File: src/rtl/poly_eval_seq_if.sv
// Operator-facing bus of poly_eval_seq: load strobe, data entry and result.
interface poly_eval_seq_if #(
  parameter int WIDTH  = 8,
  parameter int DEGREE = 2
);
  localparam int CW = ($clog2(DEGREE + 1) > 1) ? $clog2(DEGREE + 1) : 1;

  logic             go;
  logic             keep_coeffs;
  logic [WIDTH-1:0] data_in;
  logic [WIDTH-1:0] data_result;
  logic             done;
  logic             busy;
  logic             overflow;
  logic [CW-1:0]    coeff_idx;

  // Operator / stimulus side
  modport master (
    output go, keep_coeffs, data_in,
    input  data_result, done, busy, overflow, coeff_idx
  );

  // Evaluator side
  modport slave (
    input  go, keep_coeffs, data_in,
    output data_result, done, busy, overflow, coeff_idx
  );
endinterface

File: src/rtl/poly_eval_seq.sv
// Sequential polynomial evaluator: coefficients and x are entered one value
// per go press (high then low), then p(x) is computed by Horner's rule with
// one MUL and one ADD cycle per term, all arithmetic modulo 2^WIDTH.
module poly_eval_seq #(
  parameter int WIDTH  = 8,
  parameter int DEGREE = 2
) (
  input  logic          clk,
  input  logic          resetn,
  poly_eval_seq_if.slave bus
);
  localparam int CW = ($clog2(DEGREE + 1) > 1) ? $clog2(DEGREE + 1) : 1;

  typedef enum logic [2:0] {
    LOAD_C, LOAD_C_WAIT, LOAD_X, LOAD_X_WAIT, INIT, MUL, ADD, DONE
  } state_t;

  state_t                     state, state_nx;
  logic [DEGREE:0][WIDTH-1:0] c;
  logic [WIDTH-1:0]           x, acc, res;
  logic [CW-1:0]              cidx, ti;
  logic                       ov_run, ov_out, done_q;
  logic [2*WIDTH-1:0]         prod;
  logic [WIDTH:0]             sum;

  // Full-width product and carry-extended sum; upper bits flag wrap-around
  assign prod = {{WIDTH{1'b0}}, acc} * {{WIDTH{1'b0}}, x};
  assign sum  = {1'b0, acc} + {1'b0, c[ti]};

  assign bus.data_result = res;
  assign bus.done        = done_q;
  assign bus.overflow    = ov_out;
  assign bus.coeff_idx   = cidx;
  assign bus.busy        = (state == INIT) || (state == MUL) ||
                           (state == ADD)  || (state == DONE);

  // State register
  always_ff @(posedge clk) begin
    if (!resetn) state <= LOAD_C;
    else         state <= state_nx;
  end

  // Next-state: loads advance on go rising then falling; compute runs unconditionally
  always_comb begin
    state_nx = state;
    case (state)
      LOAD_C:      if (bus.go)  state_nx = LOAD_C_WAIT;
      LOAD_C_WAIT: if (!bus.go) state_nx = (cidx == '0) ? LOAD_X : LOAD_C;
      LOAD_X:      if (bus.go)  state_nx = LOAD_X_WAIT;
      LOAD_X_WAIT: if (!bus.go) state_nx = INIT;
      INIT:        state_nx = MUL;
      MUL:         state_nx = ADD;
      ADD:         state_nx = (ti == '0) ? DONE : MUL;
      DONE:        state_nx = bus.keep_coeffs ? LOAD_X : LOAD_C;
      default:     state_nx = LOAD_C;
    endcase
  end

  // Datapath: operand capture, Horner accumulate, result/flag publish in DONE.
  // The published overflow is a copy of the running flag so it holds with the
  // result until the next evaluation finishes.
  always_ff @(posedge clk) begin
    if (!resetn) begin
      c      <= '0;
      x      <= '0;
      acc    <= '0;
      res    <= '0;
      cidx   <= CW'(DEGREE);
      ti     <= '0;
      ov_run <= 1'b0;
      ov_out <= 1'b0;
      done_q <= 1'b0;
    end else begin
      done_q <= 1'b0;
      case (state)
        LOAD_C:      c[cidx] <= bus.data_in;
        LOAD_C_WAIT: if (!bus.go && cidx != '0) cidx <= cidx - 1'b1;
        LOAD_X:      x <= bus.data_in;
        INIT: begin
          acc    <= c[DEGREE];
          ti     <= CW'(DEGREE - 1);
          ov_run <= 1'b0;
        end
        MUL: begin
          acc <= prod[WIDTH-1:0];
          if (|prod[2*WIDTH-1:WIDTH]) ov_run <= 1'b1;
        end
        ADD: begin
          acc <= sum[WIDTH-1:0];
          if (sum[WIDTH]) ov_run <= 1'b1;
          if (ti != '0) ti <= ti - 1'b1;
        end
        DONE: begin
          res    <= acc;
          ov_out <= ov_run;
          done_q <= 1'b1;
          if (!bus.keep_coeffs) cidx <= CW'(DEGREE);
        end
        default: ;
      endcase
    end
  end
endmodule

File: src/flat_wrapper.sv
// flat-port wrapper written by rule: the top's interface ports become plain ports
module poly_eval_seq_flat 
#(
  parameter int WIDTH  = 8,
  parameter int DEGREE = 2
)
  (clk, resetn, bus_go, bus_keep_coeffs, bus_data_in, bus_data_result, bus_done, bus_busy, bus_overflow, bus_coeff_idx);
  poly_eval_seq_if #(.WIDTH(WIDTH), .DEGREE(DEGREE)) bus_i ();
  input  logic clk;
  input  logic resetn;
  input wire logic [$bits(bus_i.go)-1:0] bus_go;
  input wire logic [$bits(bus_i.keep_coeffs)-1:0] bus_keep_coeffs;
  input wire logic [$bits(bus_i.data_in)-1:0] bus_data_in;
  output wire logic [$bits(bus_i.data_result)-1:0] bus_data_result;
  output wire logic [$bits(bus_i.done)-1:0] bus_done;
  output wire logic [$bits(bus_i.busy)-1:0] bus_busy;
  output wire logic [$bits(bus_i.overflow)-1:0] bus_overflow;
  output wire logic [$bits(bus_i.coeff_idx)-1:0] bus_coeff_idx;
  assign bus_i.go = bus_go;
  assign bus_i.keep_coeffs = bus_keep_coeffs;
  assign bus_i.data_in = bus_data_in;
  assign bus_data_result = bus_i.data_result;
  assign bus_done = bus_i.done;
  assign bus_busy = bus_i.busy;
  assign bus_overflow = bus_i.overflow;
  assign bus_coeff_idx = bus_i.coeff_idx;
  poly_eval_seq #(.WIDTH(WIDTH), .DEGREE(DEGREE)) u_core (.clk(clk), .resetn(resetn), .bus(bus_i));
endmodule
File: config.mk
export PLATFORM = ihp-sg13g2
export DESIGN_NAME = poly_eval_seq_flat
export DESIGN_NICKNAME = d
export VERILOG_FILES = /design/src/rtl/poly_eval_seq_if.sv /design/src/rtl/poly_eval_seq.sv /design/src/flat_wrapper.sv
export SDC_FILE = /design/constraint.sdc
export NUM_CORES = 1
export LEC_CHECK = 0
export BUFFER_PORTS_ARGS = -buffer_cell sg13g2_buf_2
export CAP_MARGIN = 5
export CORE_ASPECT_RATIO = 0.5
export CORE_MARGIN = 20
export CORE_UTILIZATION = 46
export DETAILED_ROUTE_END_ITERATION = 7
export PLACE_DENSITY_LB_ADDON = 0.05
export SETUP_SLACK_MARGIN = 0.5
export SYNTH_ARGS = -nofsm -noshare
export SYNTH_HDL_FRONTEND = slang
export SYNTH_SLANG_ARGS = --single-unit
File: constraint.sdc
create_clock -name clk -period 3.2 [get_ports clk]
set_input_delay 0.64 -clock clk [delete_from_list [all_inputs] [get_ports clk]]
set_output_delay 0.64 -clock clk [all_outputs]
set_load 0.05 [all_outputs]
## Word level (Yosys, flattened, before mapping)

Cells that the tools add are included.

| word-level totals | value |
|---|---|
| register bits | 58 |
| input port bits | 12 |
| output and inout bits | 13 |

| cells by class | value |
|---|---|
| $add $sub $neg | 3 |
| multipliers | 1 |
| order comparisons | 3 |
| equal/unequal tests | 16 |
| muxes and demuxes | 23 |
| reduce and logical (&&, ||, !) cells | 19 |

Operator list:

| kind | number |
|---|---|
| $bwmux 24 | 1 |
| $pmux 3 s8 | 1 |
| $pmux 8 s3 | 1 |
| $bmux 8 s2 | 1 |
| $demux 8 s2 | 1 |
| $mul 8x8->16 | 1 |
| $mux 8 | 2 |
| $ne 2x2->1 const B | 7 |
| $eq 3x3->1 const B | 4 |
| $mux 2 | 6 |
| $mux 3 | 4 |
| $add 8x8->9 | 1 |
| $pmux 2 s2 | 2 |
| $reduce_bool 2->1 | 4 |
| $reduce_or 8->1 | 1 |
| $eq 3x2->1 const B | 2 |
| $lt 2x3->1 const B | 2 |
| $reduce_and 3->1 | 2 |
| $logic_not 2->1 | 2 |
| $ne 2x1->1 const B | 2 |
| $reduce_and 4->1 | 1 |
| $sub 2x1->2 const B | 2 |
| $eq 3x1->1 const B | 1 |
| $logic_not 3->1 | 1 |
| 8 further kinds | 13 |

## Longest topological paths before layout

Gate-level depths: netlist of run 1.

| logic depth | value |
|---|---|
| depth after elaboration | 5 |
| gate-level depth with buffers | 14 |
| gate-level depth less buffers | 11 |

## Worst setup path before layout of run 1

No wires, ideal clock.

| path | value |
|---|---|
| path type | flip-flop to flip-flop |
| from | register u_core.x[3] |
| to | register u_core.ov_run |
| library setup time | 0.122 ns |
| arrival | 1.716 ns |
| slack | 1.362 ns |
| stages on the path, launching flop included | 14 |
| buffers on the path | 2 |
| cell sequence | dfrbpq_1 buf_8 buf_4 and2_1 mux2_1 a221oi_1 nand3_1 nor4_1 nand3_1 nor4_1 and3_1 nand3b_1 o21ai_1 mux2_1 |

| on the way | value |
|---|---|
| word-level cells in the longest chain between the ends | 4 |

Ends and longest elaborated chain:

| what | RTL line | RTL |
|---|---|---|
| start, declared | poly_eval_seq.sv:20 | `logic [WIDTH-1:0] x, acc, res;` |
| start signal, assigned | poly_eval_seq.sv:78 | `LOAD_X: x <= bus.data_in;` |
| $mul 8x8->16 | poly_eval_seq.sv:27 | `assign prod = {{WIDTH{1'b0}}, acc} * {{WIDTH{1'b0}}, x};` |
| $reduce_or 8->1 | poly_eval_seq.sv:86 | `if (\|prod[2*WIDTH-1:WIDTH]) ov_run <= 1'b1;` |
| $ne 2x2->1 (no line) | - |  |
| $reduce_and 3->1 (no line) | - |  |
| end signal, assigned | poly_eval_seq.sv:82 | `ov_run <= 1'b0;` |
| end signal, assigned | poly_eval_seq.sv:86 |  |
| end signal, assigned | poly_eval_seq.sv:90 | `if (sum[WIDTH]) ov_run <= 1'b1;` |
| end, declared | poly_eval_seq.sv:22 | `logic ov_run, ov_out, done_q;` |

Every way passes these cells.
A chain may end at the register's enable or synchronous reset.

## Final worst setup path of run 1

| path | value |
|---|---|
| from | register u_core.acc[2] |
| to | register u_core.ov_run |

| on the way | value |
|---|---|
| word-level cells in the longest chain between the ends | 4 |

Ends and longest elaborated chain:

| what | RTL line | RTL |
|---|---|---|
| start, declared | poly_eval_seq.sv:20 |  |
| start signal, assigned | poly_eval_seq.sv:80 | `acc <= c[DEGREE];` |
| start signal, assigned | poly_eval_seq.sv:85 | `acc <= prod[WIDTH-1:0];` |
| start signal, assigned | poly_eval_seq.sv:89 | `acc <= sum[WIDTH-1:0];` |
| $mul 8x8->16 | poly_eval_seq.sv:27 |  |
| $reduce_or 8->1 | poly_eval_seq.sv:86 |  |
| $ne 2x2->1 (no line) | - |  |
| $reduce_and 3->1 (no line) (*) | - |  |

Every way passes the cells marked *; elsewhere a longest branch is shown, timed or not.

==> results.json, run 1 <==
{
  "grt_overflow": 0,
  "vias": 4576,
  "finalHoldViolations": 0,
  "vdd_ir_drop_max_v": 0.00468,
  "syn_avg_cell_area_um2": 13.7,
  "grt_max_degree": 17,
  "antenna_cells": 0,
  "area_delta_synth_final_pct": 13.0,
  "start_util_pct": 48.8,
  "io_pins": 25,
  "dr.pass1.iters": 4,
  "numCtsBuffers": 17,
  "syn_inst": 670,
  "wl_per_cell_um": 24.4,
  "ant_nets": 0,
  "drtIter0Drc": 243,
  "ys_top_cells_by_count": "nand2_1, o21ai_1, dfrbpq_1",
  "cts_buffer_depth": 2,
  "cp.required_ns": 3.37,
  "drv_slew": 0,
  "violations": "fanout limit",
  "post_cts.repair.setup_buffers": 0,
  "synth_top_flop_cell": "dfrbpq_1",
  "viasPerCell": 5.94,
  "grt_util_all_layers_pct": 7.52,
  "p_total_mw": 2.15,
  "totalWireLength_um": 18800,
  "synthTopCellsByArea": "dfrbpq_1, mux2_1, xnor2_1, nand2_1, o21ai_1",
  "status": "complete, but fails checks",
  "fillCellCount": 1097,
  "crit_path_max_incr_delay_ns": 0.25,
  "skew_ns": 0.00683,
  "start_kind": "register",
  "finalCriticalPeriod_ns": 2.33,
  "worst_slew_pin_slew_ns": 0.577,
  "dp_hpwl_um": 14900,
  "antenna_found_initial": 0,
  "cts.sinks": 58,
  "relSlewSlack_pct": 77.0,
  "drv_cap": 0,
  "ys_seq_area_share_pct": 30.9,
  "endpoint_kind": "register",
  "dieArea_mm2": 0.0336,
  "rows": 25,
  "drv_fanout": 1,
  "grt_pass1_vias": 4654,
  "setup_viol": 0,
  "die_x_um": 240,
  "die_y_um": 140,
  "nNetsFinal": 778,
  "coreArea_mm2": 0.0189,
  "cts_tree": "done",
  "route.detailed.drc": 0,
  "synth_cell_types": 32,
  "hold_path_class": "reg2reg",
  "syn_area_mm2": 0.00920,
  "worstPathMaxFanout": 8,
  "holdBufCountCts": 0,
  "insertion_delay_ns": 0.29,
  "synth_warnings": 1,
  "max_freq_mhz": 430,
  "p_leak_nw": 575,
  "port_buffers": 24,
  "synth_seq_cells": 58,
  "clk_pin_slew_ns": 0.03,
  "cts.repair.resized": 0,
  "taps": 0,
  "crit_type": "reg2reg",
  "synth_most_common_cell": "nand2_1",
  "finalSetupTns_ns": 0,
  "synth_top_area_cell": "dfrbpq_1",
  "rsz0062_at_grt": "no",
  "path_cells": "buf_1 > buf_1 > nand2_1 > xor2_1 > mux2_1 > a21o_1 > a221oi_1 > a221oi_1 > xnor2_1 > a21o_2 > nand3b_1 > o21ai_1 > mux2_1",
  "yosysTopAreaCellShare_pct": 30.9,
  "drive_above_1_share_pct": 5.58,
  "cp_slowest_cell": "mux2_1",
  "period_share_pct": 72.8,
  "grt_pass1_wl_um": 29600,
  "cts_root_buffer": "buf_8",
  "cp.arrival_ns": 2.50,
  "cts-htree-levels": 4,
  "p_per_area_mw_per_mm2": 206,
  "globalplace.congestion": 0.472
}
## placed cells by master (no fill, tap or decap), types with 4 or more instances in the layout
cell,netlist,final
buf_2,15,24
mux2_1,53,53
nor4_1,4,4
nor2_1,51,51
nor3_1,15,15
and3_1,6,6
nand3_1,13,13
tiehi,1,58
xor2_1,18,18
nor2b_1,9,9
buf_16,1,16
a22oi_1,19,19
inv_1,20,26
buf_1,30,52
nand3b_1,5,5
nand2b_1,15,15
xnor2_1,50,50
a21oi_1,36,36
nand4_1,8,8
or2_1,8,8
a221oi_1,10,10
o21ai_1,64,64
a21o_1,5,5
dfrbpq_1,58,58
and2_1,53,53
nand2_1,87,87
## worst max-delay path: cells and delay by family (launching register included)
kind | cells | cell delay [ns]
AO/OA/AOI/OAI | 5 | 0.69
XOR/XNOR | 2 | 0.32
buffers and inverters | 2 | 0.33
flip-flops | 1 | 0.24
multiplexers | 2 | 0.45
AND/OR/NAND/NOR | 2 | 0.17
## flip-flops by register name (all words and copies together) (netlist names)
signal and count:
u_core.bus.done 1, u_core.ti 2, u_core.bus.overflow 1, u_core.c 24
u_core.acc 8, u_core.x 8, u_core.bus.coeff_idx 2, u_core.bus.data_result 8
u_core.ov_run 1, u_core.state 3
## worst paths after layout
path / endpoint / startpoint / slack (ns) / cells after the start
hold reg to reg: u_core.bus.data_result[4]$_SDFFE_PN0P_ / u_core.bus.data_result[4]$_SDFFE_PN0P_ / 0.31 / 2
setup / recovery: u_core.ov_run$_SDFFE_PN0P_ / u_core.acc[2]$_SDFFE_PN0P_ / 0.87 / 13
setup reg to reg: u_core.ov_run$_SDFFE_PN0P_ / u_core.acc[2]$_SDFFE_PN0P_ / 0.87 / 13
hold / removal: u_core.bus.data_result[4]$_SDFFE_PN0P_ / u_core.bus.data_result[4]$_SDFFE_PN0P_ / 0.31 / 2
## power by group
group	total (mW)	switching [mW]	internal, mW
clock	1.05	0.295	0.752
sequential	1.01	0.00875	1.00
combinational	0.0899	0.0520	0.0378
## logic make-up after synthesis
family                 count (synthesis)  share of synthesized area, %
AO/OA/AOI/OAI                        135                          14.5
XOR/XNOR                              68                          10.7
buffers and inverters                 76                          7.69
flip-flops                            58                          30.9
multiplexers                          53                          10.4
other                                  1                        0.0789
AND/OR/NAND/NOR                      279                          25.7
## layer usage
metal	wire, µm	GRT usage (%)
Metal5	90	0.122
Metal3	9240	13.4
Metal2	9130	16.9
Metal4	304	0
## metrics by stage
step                std cells  hold WS (ns)  utilization, %  area, µm²  setup WS (ns)
floorplan                 727         0.311               -       9620           1.36
global placement          747         0.301            51.0       9610           1.01
detailed placement        747         0.303            51.0       9610          0.905
CTS                       770         0.309            55.1      10400          0.889
global route              770         0.322            55.1      10400          0.723
finish                    770         0.306            55.1      10400          0.872
## area by class of cell
type | count | area, µm² | share of cell area (%)
inverters | 20 | 109 | 1.05
clock buffers | 17 | 749 | 7.21
repair buffers | 76 | 595 | 5.72
multi-input cells | 535 | 5650 | 54.3
tie cells | 58 | 421 | 4.05
clock inverters | 6 | 32.7 | 0.314
flip-flops and latches | 58 | 2840 | 27.3
Note: power is estimated with default switching activity, not from simulation.
==> inputs of run 2 (changes only) <==
==> constraint.sdc (replaced) <==
create_clock -name clk -period 2 [get_ports clk]
set_input_delay 0.4 -clock clk [delete_from_list [all_inputs] [get_ports clk]]
set_output_delay 0.4 -clock clk [all_outputs]
set_load 0.05 [all_outputs]
==> results.json, run 2 (synthesis results as in run 1) <==
{
  "rsz0062_at_grt": "yes",
  "vdd_ir_drop_max_v": 0.00597,
  "port_buffers": 24,
  "grt_util_all_layers_pct": 8.12,
  "ant_nets": 0,
  "max_freq_mhz": 525,
  "critPathTopFamily": "XOR/XNOR gates",
  "postLayoutCellArea_mm2": 0.0114,
  "start_kind": "register",
  "viasPerCell": 5.62,
  "wl_per_cell_um": 23.5,
  "die_y_um": 140,
  "skew_ns": 0.00570,
  "setup_ws_ns": 0.0964,
  "rows": 25,
  "clk_pin_slew_ns": 0.03,
  "crit_type": "reg2reg",
  "drv_slew": 0,
  "vias": 4852,
  "globalplace.congestion": 0.473,
  "antenna_found_initial": 0,
  "crit_path_max_incr_delay_ns": 0.23,
  "worstPathMaxFanout": 7,
  "io_pins": 25,
  "numCtsBuffers": 17,
  "dp_slack_ns": 0.0127,
  "path_cells": "buf_2 > a22oi_1 > o21ai_1 > xnor2_1 > xnor2_1 > xnor2_1 > o21ai_1 > nand2_2 > xnor2_1 > xnor2_1 > xnor2_1 > o21ai_1",
  "status": "complete, but fails checks",
  "layout_commonest_cell": "buf_1",
  "cts_tree": "done",
  "dp_hpwl_um": 15800,
  "fillCellCount": 1091,
  "cp.arrival_ns": 2.07,
  "cts-htree-levels": 4,
  "path_buf_inv": 1,
  "totalWireLength_um": 20300,
  "metal2Wirelength_um": 9810,
  "largest-register": "u_core.c",
  "taps": 0,
  "endpoint_kind": "register",
  "multi_input_area_mm2": 0.00576,
  "setup_viol": 0,
  "insertion_delay_ns": 0.29,
  "largest_reg_flops": 24,
  "placed_area_mm2": 0.0100,
  "die_x_um": 240,
  "grt_pass1_vias": 5043,
  "drtIter0Drc": 200,
  "finalHoldViolations": 0,
  "crit_top_cell": "xnor2_1",
  "final_cell_mix": "buf_1, nand2_1, o21ai_1, tiehi, mux2_1",
  "regArea_mm2": 0.00287,
  "dr_wl_metal3_um": 9940,
  "grt_max_degree": 17,
  "finalSetupTns_ns": 0,
  "cp.required_ns": 2.16,
  "dr.pass1.iters": 4,
  "drive_above_1_share_pct": 12.7,
  "hold_path_class": "in2reg",
  "drv_fanout": 1,
  "grt_overflow": 0,
  "start_util_pct": 48.8,
  "final_core_util_pct": 60.5,
  "antenna_cells": 0,
  "violations": "fanout limit",
  "grt_pass1_wl_um": 31800,
  "nNetsFinal": 862,
  "route.detailed.drc": 0,
  "cts.sinks": 58,
  "holdBufCountCts": 0,
  "worst_slew_pin_slew_ns": 0.334,
  "area_delta_synth_final_pct": 23.9,
  "drv_cap": 0,
  "dieArea_mm2": 0.0336,
  "period_share_pct": 95.2,
  "p_per_area_mw_per_mm2": 308,
  "finalCriticalPeriod_ns": 1.90,
  "cp_slowest_cell": "dfrbpq_2",
  "wl_metal4_um": 512,
  "relSlewSlack_pct": 86.7,
  "p_leak_nw": 521,
  "cts_buffer_depth": 2,
  "cts_root_buffer": "buf_8",
  "coreArea_mm2": 0.0189
}
==> run 2: cell types whose count changed in the layout (fill, tap and decap cells not counted), moves of 6 or more <==
cell	before	now
nand2_1	87	80
nand2_2	1	8
dfrbpq_2	0	14
buf_8	1	9
dfrbpq_1	58	44
buf_4	0	6
buf_2	24	38
buf_1	52	117
==> run 2: final cells by class <==
type                       count  area share [%]
clock buffer                  26            7.14
clock inverter                 6           0.286
timing repair buffer         160            12.3
tie                           58            3.69
sequential                    58            25.1
inverter                      20           0.970
multi-input combinational    535            50.5
==> run 2: metal layers <==
| layer | track usage (%) | part of all wire (%) | vias to the layer above |
|---|---|---|---|
| Metal1 | - | - | 2625 |
| Metal2 | 18.1 | 48 | 2162 |
| Metal3 | 14.8 | 49 | 65 |
| Metal4 | 0 | 2.5 | 0 |
| Metal5 | 0 | 0 | - |
==> run 2: what timing repair did <==
item / in CTS / in global routing
pin swaps: 39 / 24
setup endpoints to repair: 6 / 32
resized for setup: 46 / 16
setup buffers: 28 / 10
==> run 2: through the flow <==
step / cells / power [mW] / hold slack (ns)
CTS: 853 / 3.53 / 0.290
detailed placement: 793 / 1.77 / 0.307
global route: 863 / 3.61 / 0.302
finish: 863 / 3.51 / 0.312
floorplan: 727 / 1.73 / 0.310
global placement: 793 / 1.77 / 0.303
==> run 2: final timing paths <==
check / endpoint / start / slack [ns] / depth (start not counted)
worst min register to register: u_core.bus.data_result[0]$_SDFFE_PN0P_ / u_core.bus.data_result[0]$_SDFFE_PN0P_ / 0.32 / 2
worst max register to register: u_core.acc[7]$_SDFFE_PN0P_ / u_core.x[3]$_SDFFE_PN0P_ / 0.1 / 12
worst max-delay path: u_core.acc[7]$_SDFFE_PN0P_ / u_core.x[3]$_SDFFE_PN0P_ / 0.1 / 12
worst min-delay path: u_core.c[17]$_SDFFE_PN0P_ / resetn / 0.31 / 2
==> run 2: report_power, final <==
part,switching (mW),total (mW),internal [mW]
Clock,0.489,1.74,1.25
Combinational,0.0879,0.153,0.0647
Sequential,0.0151,1.62,1.60
Total,0.592,3.51,2.92
==> inputs of run 3 (changes only) <==
==> constraint.sdc (replaced) <==
create_clock -name clk -period 1.8 [get_ports clk]
set_input_delay 0.36 -clock clk [delete_from_list [all_inputs] [get_ports clk]]
set_output_delay 0.36 -clock clk [all_outputs]
set_load 0.05 [all_outputs]
==> results.json, run 3 (synthesis results as in run 1) <==
{
  "ant_nets": 0,
  "drive_above_1_share_pct": 14.8,
  "io_pins": 25,
  "grt_pass1_wl_um": 32600,
  "status": "complete, but fails checks",
  "final_cell_mix": "buf_1, nand2_1, o21ai_1, buf_2, tiehi",
  "start_kind": "register",
  "layout_commonest_cell": "buf_1",
  "wl_per_cell_um": 22.4,
  "dr.pass1.iters": 4,
  "p_total_mw": 3.92,
  "finalHoldViolations": 0,
  "cts.sinks": 58,
  "cts_tree": "done",
  "finalCriticalPeriod_ns": 1.87,
  "totalWireLength_um": 20900,
  "skew_ns": 0.0102,
  "route.detailed.drc": 0,
  "worstPathMaxFanout": 6,
  "grt_util_all_layers_pct": 8.26,
  "violations": "fanout limit, setup timing",
  "viasPerCell": 5.56,
  "worst_slew_pin_slew_ns": 0.243,
  "start_util_pct": 48.8,
  "fillCellCount": 1022,
  "vdd_ir_drop_max_v": 0.0151,
  "cp.arrival_ns": 2.04,
  "grt_max_degree": 17,
  "area_delta_synth_final_pct": 31.1,
  "holdBufCountCts": 0,
  "path_cells": "buf_8 > nand2_1 > xnor2_1 > xnor2_1 > nand4_1 > nor4_1 > nand3_1 > nor4_1 > and3_1 > nand3b_1 > o21ai_1 > mux2_1",
  "regArea_mm2": 0.00286,
  "drv_fanout": 1,
  "setup_ws_ns": -0.0657,
  "dp_hpwl_um": 16400,
  "max_freq_mhz": 536,
  "cts_buffer_depth": 2,
  "dr_wl_metal3_um": 10000,
  "rows": 25,
  "path_buf_inv": 1,
  "cts_root_buffer": "buf_8",
  "cts-htree-levels": 4,
  "largest_reg_flops": 24,
  "taps": 0,
  "insertion_delay_ns": 0.30,
  "drtIter0Drc": 213,
  "cp_slowest_cell": "dfrbpq_1",
  "grt_overflow": 0,
  "p_leak_nw": 501,
  "antenna_cells": 0,
  "endpoint_kind": "register",
  "drv_cap": 0,
  "period_share_pct": 104,
  "drv_slew": 0,
  "nNetsFinal": 931,
  "crit_type": "reg2reg",
  "dp_slack_ns": -0.142,
  "cp.required_ns": 1.98,
  "crit_cells": 12,
  "antenna_found_initial": 0,
  "die_x_um": 240,
  "critPathTopFamily": "simple AND/OR/NAND/NOR gates",
  "largest-register": "u_core.c",
  "metal2Wirelength_um": 10400,
  "relSlewSlack_pct": 90.3,
  "grt_pass1_vias": 5267,
  "die_y_um": 140,
  "clk_pin_slew_ns": 0.03,
  "vias": 5181,
  "crit_path_max_incr_delay_ns": 0.24,
  "setup_viol": 5,
  "dieArea_mm2": 0.0336,
  "numCtsBuffers": 17,
  "port_buffers": 24,
  "globalplace.congestion": 0.474,
  "p_per_area_mw_per_mm2": 324,
  "multi_input_area_mm2": 0.00578,
  "wl_metal4_um": 449,
  "rsz0062_at_grt": "yes",
  "hold_path_class": "reg2reg",
  "r2r_cells": 12,
  "hold_depth": 2,
  "coreArea_mm2": 0.0189
}
-- run 3: cell types whose count changed in the layout (fill, tap and decap cells not counted), sizes merged --
| cell | previous run | this run |
|---|---|---|
| buf | 186 | 255 |
-- run 3: stage by stage --
step / TNS, ns / util, % / instance area (µm²) / std cells / hold slack (ns)
2_1_floorplan: -0.0262 / - / 9740 / 727 / 0.301
3_3_place_gp: -0.199 / 57.1 / 10800 / 872 / 0.304
3_5_place_dp: -0.412 / 57.1 / 10800 / 872 / 0.301
4_1_cts: -0.407 / 62.6 / 11800 / 919 / 0.309
5_1_grt: -1.01 / 64.0 / 12100 / 932 / 0.335
6_report: -0.219 / 64.0 / 12100 / 932 / 0.304
-- run 3: cell type report --
class	instances	area share (%)
multi-input combinational	535	47.8
clock inverter	6	0.271
timing repair buffer	229	17.0
clock buffer	26	6.75
tie	58	3.49
sequential	58	23.7
inverter	20	0.917
-- run 3: timing repair --
| action | CTS | global route |
|---|---|---|
| pin swaps | 24 | 43 |
| setup buffers | 15 | 13 |
| endpoints found under the setup margin | 42 | 40 |
| resized for setup | 17 | 45 |
-- run 3: power breakdown --
group / internal [mW] / switching, mW
combinational: 0.0794 / 0.104
sequential: 1.78 / 0.0146
clock: 1.39 / 0.546
-- run 3: final timing paths --
path | from | to | slack [ns]
worst max-delay path | u_core.x[7]$_SDFFE_PN0P_ | u_core.ov_run$_SDFFE_PN0P_ | -0.07
worst min-delay path | u_core.bus.data_result[0]$_SDFFE_PN0P_ | u_core.bus.data_result[0]$_SDFFE_PN0P_ | 0.30
worst max register to register | u_core.x[7]$_SDFFE_PN0P_ | u_core.ov_run$_SDFFE_PN0P_ | -0.07
worst min register to register | u_core.bus.data_result[0]$_SDFFE_PN0P_ | u_core.bus.data_result[0]$_SDFFE_PN0P_ | 0.30
-- run 3: tightest hold or removal path, cell delays in order, from the launching register on --
cell and delay [ns]:
dfrbpq_1 0.17, a21oi_1 0.06, nor2_1 0.03
-- run 3: metal layers --
metal | part of all wire (%) | up-vias | GRT usage, %
Metal5 | 0.12 | - | 0
Metal4 | 2.2 | 4 | 0.0528
Metal3 | 48 | 96 | 14.8
Metal2 | 50 | 2305 | 18.6
Metal1 | - | 2776 | -
